==> src/rtl/CPU_package.sv <==
// Shared CPU types: datapath width and the ALU/logic-unit opcode encoding.
package CPU_package;

  parameter int unsigned DATA_WIDTH = 8;

  typedef enum logic [3:0] {
    ALU_OP_ADD = 4'h0,
    ALU_OP_SUB = 4'h1,
    ALU_OP_AND = 4'h2,
    ALU_OP_OR  = 4'h3,
    ALU_OP_XOR = 4'h4,
    ALU_OP_NOT = 4'h5,
    ALU_OP_CPR = 4'h6,
    ALU_OP_SHL = 4'h7
  } enum_alu_opcode_t;

endpackage

==> src/rtl/logic_unit_arbiter.sv <==
// Two-requester arbiter in front of a shared logic unit: accept, settle, capture, respond.
// Define LOGIC_ARB_FIXED_PRIO_EN for fixed priority (requester 0 wins ties); default is round-robin.
module logic_unit_arbiter
  import CPU_package::*;
#(
  parameter int unsigned DATA_WIDTH = CPU_package::DATA_WIDTH
) (
  input  logic                  clk,
  input  logic                  rst_n,

  input  logic                  req0_valid,
  output logic                  req0_ready,
  input  enum_alu_opcode_t      req0_opcode,
  input  logic [DATA_WIDTH-1:0] req0_a,
  input  logic [DATA_WIDTH-1:0] req0_b,

  input  logic                  req1_valid,
  output logic                  req1_ready,
  input  enum_alu_opcode_t      req1_opcode,
  input  logic [DATA_WIDTH-1:0] req1_a,
  input  logic [DATA_WIDTH-1:0] req1_b,

  output logic [DATA_WIDTH-1:0] lu_a,
  output logic [DATA_WIDTH-1:0] lu_b,
  output enum_alu_opcode_t      lu_opcode,
  input  logic [DATA_WIDTH-1:0] lu_out,
  input  logic [2:0]            lu_flag,

  output logic                  rsp_valid,
  input  logic                  rsp_ready,
  output logic                  rsp_id,
  output logic [DATA_WIDTH-1:0] rsp_data,
  output logic [2:0]            rsp_flag,
  output logic                  busy
);

  typedef enum logic [1:0] {StIdle, StExec, StCapt, StResp} state_e;

  state_e state_q, state_d;

  logic                  any_valid;
  logic                  tie_id;
  logic                  gnt_id;
  logic                  accept;

  enum_alu_opcode_t      op_q;
  logic [DATA_WIDTH-1:0] a_q, b_q;
  logic                  id_q;

  logic                  rsp_valid_q;
  logic                  rsp_id_q;
  logic [DATA_WIDTH-1:0] rsp_data_q;
  logic [2:0]            rsp_flag_q;
  logic [DATA_WIDTH-1:0] cap_data;
  logic [2:0]            cap_flag;

  // ---------------------------------------------------------------------------
  // Grant selection
  // ---------------------------------------------------------------------------
`ifdef LOGIC_ARB_FIXED_PRIO_EN
  assign tie_id = 1'b0;
`else
  logic last_q;

  // Reset to "1 granted last" so requester 0 wins the first tie.
  always_ff @(posedge clk or negedge rst_n) begin
    if (!rst_n) begin
      last_q <= 1'b1;
    end else if (accept) begin
      last_q <= gnt_id;
    end
  end

  assign tie_id = ~last_q;
`endif

  assign any_valid = req0_valid | req1_valid;
  assign gnt_id    = (req0_valid && req1_valid) ? tie_id : req1_valid;

  // ---------------------------------------------------------------------------
  // FSM: state register / next state / outputs
  // ---------------------------------------------------------------------------
  always_ff @(posedge clk or negedge rst_n) begin
    if (!rst_n) begin
      state_q <= StIdle;
    end else begin
      state_q <= state_d;
    end
  end

  always_comb begin
    state_d = state_q;
    unique case (state_q)
      StIdle:  if (accept) state_d = StExec;
      StExec:  state_d = StCapt;
      StCapt:  state_d = StResp;
      StResp:  if (rsp_ready) state_d = StIdle;
      default: state_d = StIdle;
    endcase
  end

  always_comb begin
    accept     = (state_q == StIdle) && any_valid;
    // Flops are held by the async reset; only the combinational readies need gating.
    req0_ready = accept && !gnt_id && rst_n;
    req1_ready = accept && gnt_id && rst_n;
    busy       = (state_q != StIdle);
  end

  // ---------------------------------------------------------------------------
  // Command registers; the logic unit only ever sees these.
  // ---------------------------------------------------------------------------
  always_ff @(posedge clk or negedge rst_n) begin
    if (!rst_n) begin
      op_q <= enum_alu_opcode_t'('0);
      a_q  <= '0;
      b_q  <= '0;
      id_q <= 1'b0;
    end else if (accept) begin
      op_q <= gnt_id ? req1_opcode : req0_opcode;
      a_q  <= gnt_id ? req1_a      : req0_a;
      b_q  <= gnt_id ? req1_b      : req0_b;
      id_q <= gnt_id;
    end
  end

  assign lu_a      = a_q;
  assign lu_b      = b_q;
  assign lu_opcode = op_q;

  // ---------------------------------------------------------------------------
  // Response capture and hold
  // ---------------------------------------------------------------------------
  always_comb begin
    cap_data = '0;
    cap_flag = '0;
    case (op_q)
      ALU_OP_CPR: cap_flag = lu_flag;
      ALU_OP_AND,
      ALU_OP_OR,
      ALU_OP_XOR,
      ALU_OP_NOT: cap_data = lu_out;
      default: begin
        cap_data = '0;
        cap_flag = '0;
      end
    endcase
  end

  always_ff @(posedge clk or negedge rst_n) begin
    if (!rst_n) begin
      rsp_valid_q <= 1'b0;
      rsp_id_q    <= 1'b0;
      rsp_data_q  <= '0;
      rsp_flag_q  <= '0;
    end else if (state_q == StCapt) begin
      rsp_valid_q <= 1'b1;
      rsp_id_q    <= id_q;
      rsp_data_q  <= cap_data;
      rsp_flag_q  <= cap_flag;
    end else if (state_q == StResp && rsp_ready) begin
      rsp_valid_q <= 1'b0;
    end
  end

  assign rsp_valid = rsp_valid_q;
  assign rsp_id    = rsp_id_q;
  assign rsp_data  = rsp_data_q;
  assign rsp_flag  = rsp_flag_q;

  // ---------------------------------------------------------------------------
  // Protocol properties
  // ---------------------------------------------------------------------------
  a_one_ready: assert property (@(posedge clk) disable iff (!rst_n)
    !(req0_ready && req1_ready));

  a_valid_in_resp: assert property (@(posedge clk) disable iff (!rst_n)
    rsp_valid == (state_q == StResp));

  a_rsp_hold: assert property (@(posedge clk) disable iff (!rst_n)
    (rsp_valid && !rsp_ready) |=>
      (rsp_valid && $stable(rsp_data) && $stable(rsp_flag) && $stable(rsp_id)));

endmodule

==> config.mk <==
export PLATFORM = ihp-sg13g2
export DESIGN_NAME = logic_unit_arbiter
export DESIGN_NICKNAME = d
export VERILOG_FILES = /design/src/rtl/CPU_package.sv /design/src/rtl/logic_unit_arbiter.sv
export SDC_FILE = /design/constraint.sdc
export NUM_CORES = 1
export LEC_CHECK = 0
export BUFFER_PORTS_ARGS = -buffer_cell sg13g2_buf_4
export CAP_MARGIN = 10
export CORE_ASPECT_RATIO = 1.25
export CORE_MARGIN = 22
export CORE_UTILIZATION = 49
export CTS_BUF_LIST = sg13g2_buf_4 sg13g2_buf_8
export CTS_CLUSTER_DIAMETER = 150
export DETAILED_ROUTE_END_ITERATION = 10
export PLACE_DENSITY = 0.84
export SLEW_MARGIN = 20
export SYNTH_ARGS = -nofsm -noshare
export SYNTH_HDL_FRONTEND = slang
export SYNTH_SLANG_ARGS = --single-unit
==> constraint.sdc <==
create_clock -name clk -period 1.2 [get_ports clk]
set_clock_uncertainty 0.15 [all_clocks]
set_input_delay 0.06 -clock clk [delete_from_list [all_inputs] [get_ports clk]]
set_output_delay 0.06 -clock clk [all_outputs]
set_load 0.03 [all_outputs]
==> flow_metrics.tcl, run 1 <==
set metrics [dict create \
    synth_cells 197 \
    clockPowerShare_pct 11.4 \
    swShare_pct 32.4 \
    slew_headroom_pct 89.4 \
    grt_pass1_vias 2273 \
    antenna_cells 0 \
    cp_slowest_cell "dfrbpq_2" \
    drt_pre_antenna_iters 4 \
    seq_power_share_pct 49.2 \
    postSynthAreaPerCell_um2 16.8 \
    crit_fanout 7 \
    peakVddDrop_mv 10.2 \
    yosysSeqAreaShare_pct 54.7 \
    drv_cap 0 \
    clkSlewWorstSetupHoldPaths_ns 0.04 \
    crit_type "reg2reg" \
    status "finished, violations left" \
    clockBufferDepth 2 \
    routed-wl-metal3_mm 4.59 \
    h-tree-depth 3 \
    place_area_um2 4680 \
    drive_gt1_share_pct 30.6 \
    violations "negative setup slack" \
    io_buffers 91 \
    required_ns 1.15 \
    finalMaxSlewViolations 0 \
    dp_hpwl_mm 7.23 \
    ys_types 23 \
    antenna_found_initial 0 \
    tightest_slew_ns 0.266 \
    drv_fanout 0 \
    ys_top_cells_by_area "dfrbpq_1 55%, nand4_1 13%, o21ai_1 9.3%, nand3_1 5.7%, nand2_1 3.1%" \
    n_tap_cell 0 \
    wl_metal2_mm 6.56 \
    p_per_area_nw_per_um2 896 \
    hold_path.class "in2async" \
    fin_crit_ns 1.26 \
    synth_top_area_share_pct 54.7 \
    via_count 2408 \
    overflow 0 \
    die_w_um 118 \
    antenna_left 0 \
    endpoint_kind "flip-flop" \
    clk_latency_ns 0.23 \
    setup_ws_ns -0.0566 \
    hold_ws_ns 0.0244 \
    setup_viol 10 \
    path_cells "nor2_2 -> buf_8 -> buf_1 -> buf_1 -> nand4_1 -> nand3_1" \
    die_h_um 136 \
    grt_max_degree 9 \
    grt_pass1_wl_mm 16.6 \
    grt_util_all_layers_pct 9.88 \
    io_pins 92 \
    p_switching_uw 1690 \
    internal_power_uw 3520 \
    drc_errors 0 \
    netlist_area_um2 3320 \
    core-area_um2 6660 \
    die_area_um2 16000 \
    drt_iter0_markers 212 \
    rsz0062_at_grt "true" \
    synth_seq_cells 37 \
    cts_tree "built" \
    layout_commonest_cell "buf_4" \
    worstPathArrival_ns 1.20 \
    slowest_delay_ns 0.21 \
    cts_made_buffers 9 \
    design_area_um2 5820 \
    mostFrequentLayoutCells "99 x buf_4, 55 x dlygate4sd3_1, 40 x nand4_1, 35 x dfrbpq_1, 34 x o21ai_1" \
    path_common_cell "buf_1" \
    place.gp.congestion 0.559 \
    syn_nets 253 \
    syn_to_final_growth_pct 75.5 \
    power_leakage_uw 0.124 \
    start_util_pct 49.8 \
    rows 24 \
    comb_power_share_pct 39.4 \
    final_net_count 428 \
    start_kind "flip-flop" \
    cts_sinks 37 \
    routedWlPerCell_um 33.4 \
    hold_violations 0 \
    fmax_mhz 796 \
    synth_top_cell_by_area "dfrbpq_1" \
    metal4_wirelength_mm 1.31 \
    drt_wl_total_mm 12.5 \
    yosys_warnings 1 \
    post-route-period-util_pct 105 \
    post_drt_via_cell_ratio 6.46 \
    cts-root-buf "buf_4" \
]
## stage by stage
step | utilization (%) | setup WS (ns) | cells | total power, uW | TNS [ns]
after floorplan | - | 0.199 | 197 | 3510 | 0
after global placement | 70.3 | 0.143 | 300 | 4280 | 0
after detailed placement | 70.3 | 0.117 | 300 | 4320 | 0
after CTS | 86.0 | -0.0108 | 367 | 5000 | -0.0108
after global routing | 87.4 | -0.107 | 373 | 5410 | -0.719
final | 87.4 | -0.0566 | 373 | 5210 | -0.241
## path summary, 6_finish.rpt
check	startpoint	to	slack, ns	depth (start not counted)
min	rst_n	rsp_flag[0]$_DFFE_PN0P_	0.02	2
min reg2reg	rsp_data[3]$_DFFE_PN0P_	rsp_data[3]$_DFFE_PN0P_	0.14	2
max	state_q[1]$_DFFE_PN0P_	lu_b[0]$_DFFE_PN0P_	-0.06	6
max reg2reg	state_q[1]$_DFFE_PN0P_	lu_b[0]$_DFFE_PN0P_	-0.06	6
min in group clk	req0_valid	last_q$_DFFE_PN1P_	0.05	4
max in group asynchronous	rst_n	rsp_data[3]$_DFFE_PN0P_	0.46	3
## critical path, delay by kind of cell, from the launching register on
family / cells / cell delay (ns)
and+or+nand+nor: 3 / 0.40
buffers and inverters: 3 / 0.37
DFF: 1 / 0.21
## cell usage after synthesis, drive strengths merged
| cell type | number |
|---|---|
| xnor2 | 1 |
| nand4 | 40 |
| dfrbpq | 37 |
| a21oi | 1 |
| or4 | 1 |
| nand2 | 14 |
| a22oi | 1 |
| or3 | 1 |
| and2 | 2 |
| inv | 15 |
| nand3 | 21 |
| and3 | 1 |
| nor2 | 3 |
| mux2 | 1 |
| o21ai | 34 |
| buf | 20 |
| nand2b | 4 |
## flip-flops by register name, summed over array words and instances, names as in the netlist
signal,count
id_q,1
lu_opcode,4
lu_a,8
rsp_data,8
rsp_flag,3
last_q,1
lu_b,8
rsp_id,1
rsp_valid,1
state_q,2
## power by group through the flow
stage	Clock, uW	Sequential, uW	Combinational, uW
after floorplan	0	2860	645
after global placement	0	2550	1730
after detailed placement	0	2560	1770
after CTS	575	2540	1890
after global routing	641	2590	2180
final	595	2560	2060
## what timing repair did
item / 4_1_cts / 5_1_grt
endpoints found under the hold margin: 37 / 0
gates resized for setup: 1 / 8
setup buffers: 0 / 6
pin swaps: 0 / 4
hold buffers: 55 / 0
setup endpoints to repair: 2 / 4
## kinds of logic (layout without fill, tap and decap cells)
logic type | Yosys count | after routing | share of synthesized area [%]
AND/OR/NAND/NOR | 87 | 87 | 25.8
XOR/XNOR | 1 | 1 | 0.438
flip-flops | 37 | 37 | 54.7
buffers and inverters | 35 | 211 | 8.64
AO/OA/AOI/OAI | 36 | 36 | 9.90
multiplexers | 1 | 1 | 0.547
## metal layers
layer	global-route usage (%)	part of all wire, %
Metal3	12.5	37
Metal2	29.4	53
Metal5	0	0.048
Metal4	0.218	11
## layout make-up
class,instances,area (um2)
fill,193,842
multi-input combinational,125,1230
sequential,37,1820
clock buffer,9,131
timing repair buffer,184,2540
inverter,15,87.1
clock inverter,3,16.3
Note: power is estimated with default switching activity, not from simulation.
==> run 2, diff against run 1 <==
- SKIP_CTS_REPAIR_TIMING: not set -> 1
==> flow_metrics.tcl, run 2 (synthesized netlist as in run 1, its figures left out) <==
set metrics [dict create \
    die_area_um2 16000 \
    worstPathArrival_ns 0.99 \
    io_buffers 91 \
    grt_util_all_layers_pct 7.81 \
    dp_cells 300 \
    finalPower_uw 5140 \
    drv_cap 0 \
    die_w_um 118 \
    wl_metal2_mm 6.56 \
    cts-root-buf "buf_4" \
    hold_path.class "in2async" \
    rsz0062_at_grt "true" \
    core-area_um2 6660 \
    drt_pre_antenna_iters 4 \
    slew_headroom_pct 91.3 \
    syn_to_final_growth_pct 74.9 \
    cts_sinks 37 \
    clkSlewWorstSetupHoldPaths_ns 0.04 \
    peakVddDrop_mv 18.0 \
    status "completed" \
    drv_fanout 0 \
    antenna_found_initial 0 \
    final_net_count 424 \
    crit_fanout 8 \
    clockBufferDepth 2 \
    finalMaxSlewViolations 0 \
    grt_max_degree 9 \
    clk_latency_ns 0.23 \
    power_leakage_uw 0.125 \
    drc_errors 0 \
    grt_pass1_wl_mm 13.2 \
    via_count 2363 \
    start_kind "flip-flop" \
    layout.area.seq_um2 1820 \
    metal4_wirelength_um 807 \
    fillers 195 \
    layout_commonest_cell "buf_4" \
    routed-wl-metal3_mm 4.16 \
    h-tree-depth 3 \
    p_per_area_nw_per_um2 886 \
    setup_viol 0 \
    rows 24 \
    endpoint_kind "output port" \
    cp_slowest_cell "dfrbpq_2" \
    mostFrequentLayoutCells "98 x buf_4, 55 x dlygate4sd3_1, 40 x nand4_1, 35 x dfrbpq_1, 34 x o21ai_1" \
    post_drt_via_cell_ratio 6.40 \
    overflow 0 \
    slowest_delay_ns 0.21 \
    crit_type "reg2out" \
    cts_made_buffers 9 \
    hold_violations 0 \
    antenna_cells 0 \
    cts_tree "built" \
    dp_hpwl_mm 7.23 \
    antenna_left 0 \
    tightest_slew_ns 0.219 \
    multi_input_area_um2 1230 \
    drt_iter0_markers 224 \
    post-route-period-util_pct 99.7 \
    io_pins 92 \
    drt_wl_total_mm 11.5 \
    fmax_mhz 836 \
    drive_gt1_share_pct 30.9 \
    final_cells 369 \
    required_ns 0.99 \
    routedWlPerCell_um 31.2 \
    die_h_um 136 \
    path_cells "nor2_2 -> buf_8 -> nand3_1 -> nor2_2 -> buf_8" \
    fin_crit_ns 1.20 \
    n_tap_cell 0 \
    grt_pass1_vias 1977 \
    reg2reg_slack_ns 0.01 \
    place.gp.congestion 0.559 \
    start_util_pct 49.8 \
]
==> run 2: cell types whose count changed in the layout (fill, tap and decap cells not counted) <==
cell     previous run  this run
buf_8               3         4
buf_4              99        98
nand2_2             1         0
nand2_1            13        14
buf_1              32        28
nor2_2              2         3
nor2_1              1         0
==> run 2: routing by layer <==
layer   share of wire, %  track usage, %
Metal5                 0               0
Metal4               7.0               0
Metal3                36            11.0
Metal2                57            21.9
==> run 2: final timing paths <==
kind / startpoint / endpoint / cells past startpoint
worst min register to register: rsp_data[7]$_DFFE_PN0P_ / rsp_data[7]$_DFFE_PN0P_ / 2
max in group asynchronous: rst_n / rsp_data[3]$_DFFE_PN0P_ / 3
worst max register to register: state_q[0]$_DFFE_PN0P_ / lu_b[4]$_DFFE_PN0P_ / 6
worst max-delay path: state_q[0]$_DFFE_PN0P_ / req0_ready / 5
min in group clk: req0_valid / lu_opcode[3]$_DFFE_PN0P_ / 4
worst min-delay path: rst_n / rsp_flag[0]$_DFFE_PN0P_ / 2
==> run 2: layout make-up <==
| class | instances | share of cell area [%] |
|---|---|---|
| inverter | 15 | 1.50 |
| timing repair buffer | 180 | 43.5 |
| clock inverter | 3 | 0.282 |
| clock buffer | 9 | 2.25 |
| sequential | 37 | 31.3 |
| multi-input combinational | 125 | 21.1 |
==> run 2: critical path, delay by kind of cell, from the launching register on <==
family	cells	cell delay [ns]
and+or+nand+nor	3	0.33
buffers and inverters	2	0.22
DFF	1	0.21
==> run 2: metrics by stage <==
stage | hold WS [ns] | worst slack [ns] | cell area (um2) | setup TNS, ns | util, %
floorplan | 0.00701 | 0.199 | 3320 | 0 | -
global placement | 0.0862 | 0.143 | 4680 | 0 | 70.3
detailed placement | 0.0921 | 0.117 | 4680 | 0 | 70.3
CTS | -0.153 | -0.0219 | 4830 | -0.0262 | 72.5
global route | 0.0000786 | -0.0955 | 5800 | -0.283 | 87.1
finish | 0.0228 | 0.00336 | 5800 | 0 | 87.1
==> run 2: where the power goes <==
part | total (uW) | switching (uW) | internal [uW]
Sequential | 2550 | 222 | 2330
Clock | 576 | 294 | 282
Combinational | 2010 | 1110 | 900
==> run 3, diff against run 2 <==
- ABC_AREA: not set -> 1
- CORE_UTILIZATION: 49 -> 50
- PLACE_DENSITY: 0.84 -> 0.85
==> flow_metrics.tcl, run 3 <==
set metrics [dict create \
    drt_pre_antenna_iters 4 \
    mostFrequentLayoutCells "101 x buf_4, 55 x dlygate4sd3_1, 41 x nand3_1, 36 x dfrbpq_1, 33 x buf_1" \
    core-area_um2 6710 \
    clockBufferDepth 2 \
    fillers 188 \
    path_common_cell "buf_1" \
    clkSlewWorstSetupHoldPaths_ns 0.05 \
    drive_gt1_share_pct 36.2 \
    post-route-period-util_pct 103 \
    dp_hpwl_mm 7.33 \
    overflow 0 \
    cts_tree "built" \
    grt_max_degree 9 \
    metal4_wirelength_mm 1.50 \
    postSynthAreaPerCell_um2 16.6 \
    synth_common_cells "41 x nand3_1, 37 x dfrbpq_1, 22 x nand2_2" \
    antenna_cells 0 \
    setup_ws_ns -0.0306 \
    via_count 2356 \
    post_drt_via_cell_ratio 6.06 \
    die_w_um 118 \
    synthMostInstantiatedCell "nand3_1" \
    synth_cells 207 \
    drt_iter0_markers 289 \
    synthFlopType "dfrbpq_1" \
    grt_util_all_layers_pct 7.86 \
    io_pins 92 \
    antenna_found_initial 0 \
    slowest_delay_ns 0.24 \
    fin_crit_ns 1.23 \
    ys_types 19 \
    clk_latency_ns 0.22 \
    syn_nets 263 \
    p_per_area_nw_per_um2 966 \
    path_cells "nor2_2 -> buf_1 -> buf_1 -> nand4_1 -> nand3_1" \
    finalPower_uw 5740 \
    ys_top_cells_by_area "dfrbpq_1 53%, nand3_1 11%, nand2_2 7.0%, nand4_1 6.3%, nand2_1 4.0%" \
    wl_metal2_mm 6.18 \
    cts_sinks 37 \
    endpoint_kind "flip-flop" \
    grt_pass1_wl_mm 13.3 \
    violations "negative hold slack, negative setup slack" \
    rows 24 \
    io_buffers 91 \
    layout_commonest_cell "buf_4" \
    hold_path.class "in2async" \
    worstPathArrival_ns 1.17 \
    status "finished, violations left" \
    syn_to_final_growth_pct 73.3 \
    routed-wl-metal3_mm 4.23 \
    hold_violations 1 \
    drv_cap 0 \
    grt_pass1_vias 1951 \
    start_kind "flip-flop" \
    start_util_pct 51.1 \
    n_tap_cell 0 \
    yosysSeqAreaShare_pct 52.9 \
    cts-root-buf "buf_4" \
    die_h_um 137 \
    crit_type "reg2reg" \
    finalMaxSlewViolations 0 \
    drc_errors 0 \
    fmax_mhz 813 \
    netlist_area_um2 3430 \
    antenna_left 0 \
    power_leakage_uw 0.122 \
    synth_seq_cells 37 \
    synth_top_area_share_pct 52.9 \
    tightest_slew_ns 0.249 \
    peakVddDrop_mv 6.98 \
    place.gp.congestion 0.556 \
    rsz0062_at_grt "true" \
    crit_fanout 7 \
    slew_headroom_pct 90.1 \
    cts_made_buffers 9 \
    yosys_warnings 1 \
    cp_slowest_cell "dfrbpq_1" \
    synth_top_cell_by_area "dfrbpq_1" \
    final_net_count 444 \
    routedWlPerCell_um 30.7 \
    fin_tns_setup_ns -0.0306 \
    drt_wl_total_mm 12.0 \
    die_area_um2 16100 \
    drv_fanout 0 \
    required_ns 1.14 \
    setup_viol 1 \
    hold_ws_ns -0.00177 \
    h-tree-depth 3 \
]
## run 3: cell types whose count changed in the layout (fill, tap and decap cells not counted), sizes merged, moves of 2 or more
cell / before / now
o21ai: 34 / 14
inv: 18 / 20
nand2: 14 / 41
buf: 134 / 139
nor2b: 0 / 8
nand3: 21 / 41
nand2b: 4 / 0
and2: 2 / 0
nand4: 40 / 20
nor2: 3 / 9
## run 3: cell type report
| cell class | instances | area, um2 | share of cell area [%] |
|---|---|---|---|
| Multi-Input combinational cell | 138 | 1320 | 22.2 |
| Sequential cell | 37 | 1810 | 30.5 |
| Clock inverter | 3 | 16.3 | 0.275 |
| Timing Repair Buffer | 185 | 2550 | 42.9 |
| Clock buffer | 9 | 131 | 2.20 |
| Inverter | 17 | 116 | 1.95 |
## run 3: per-layer routing
layer | part of all wire [%] | global-route usage (%) | up-vias
Metal5 | 0.44 | 0 | -
Metal4 | 13 | 0.341 | 6
Metal3 | 35 | 10.7 | 163
Metal2 | 52 | 22.2 | 1088
Metal1 | - | - | 1099
## run 3: critical path, delay by kind of cell (launching register included)
family / cells / cell delay (ns)
buffers and inverters: 2 / 0.28
DFF: 1 / 0.24
and+or+nand+nor: 3 / 0.43
## run 3: final timing paths
path | from | to | slack [ns] | cells past startpoint
max in group asynchronous | rst_n | lu_opcode[2]$_DFFE_PN0P_ | 0.69 | 2
setup reg to reg | state_q[1]$_DFFE_PN0P_ | lu_opcode[2]$_DFFE_PN0P_ | -0.03 | 5
setup / recovery | state_q[1]$_DFFE_PN0P_ | lu_opcode[2]$_DFFE_PN0P_ | -0.03 | 5
hold reg to reg | rsp_flag[2]$_DFFE_PN0P_ | rsp_flag[2]$_DFFE_PN0P_ | 0.15 | 2
hold / removal | rst_n | lu_a[7]$_DFFE_PN0P_ | -0.002 | 2
min in group clk | req0_valid | lu_opcode[3]$_DFFE_PN0P_ | 0.06 | 5
## run 3: where the power goes
group | switching, uW | internal [uW]
Combinational | 1340 | 1090
Clock | 312 | 283
Sequential | 284 | 2430
Total | 1940 | 3800
## run 3: kinds of logic (layout without fill, tap and decap cells)
logic type | count (synthesis) | after routing | share of synthesized area [%]
AO/OA/AOI/OAI | 18 | 18 | 4.92
AND/OR/NAND/NOR | 120 | 120 | 33.1
flip-flops | 37 | 37 | 52.9
buffers and inverters | 32 | 214 | 9.10
## run 3: per-stage QoR
step	util [%]	hold slack, ns	worst slack (ns)	instance area [um2]	cells
after floorplan	-	-0.00669	0.0500	3430	207
after global placement	71.5	0.0868	0.124	4800	315
after detailed placement	71.5	0.0764	0.0655	4800	315
after CTS	73.7	-0.151	-0.140	4940	327
after global routing	88.6	0.00276	-0.0716	5940	389
final	88.6	-0.00177	-0.0306	5940	389
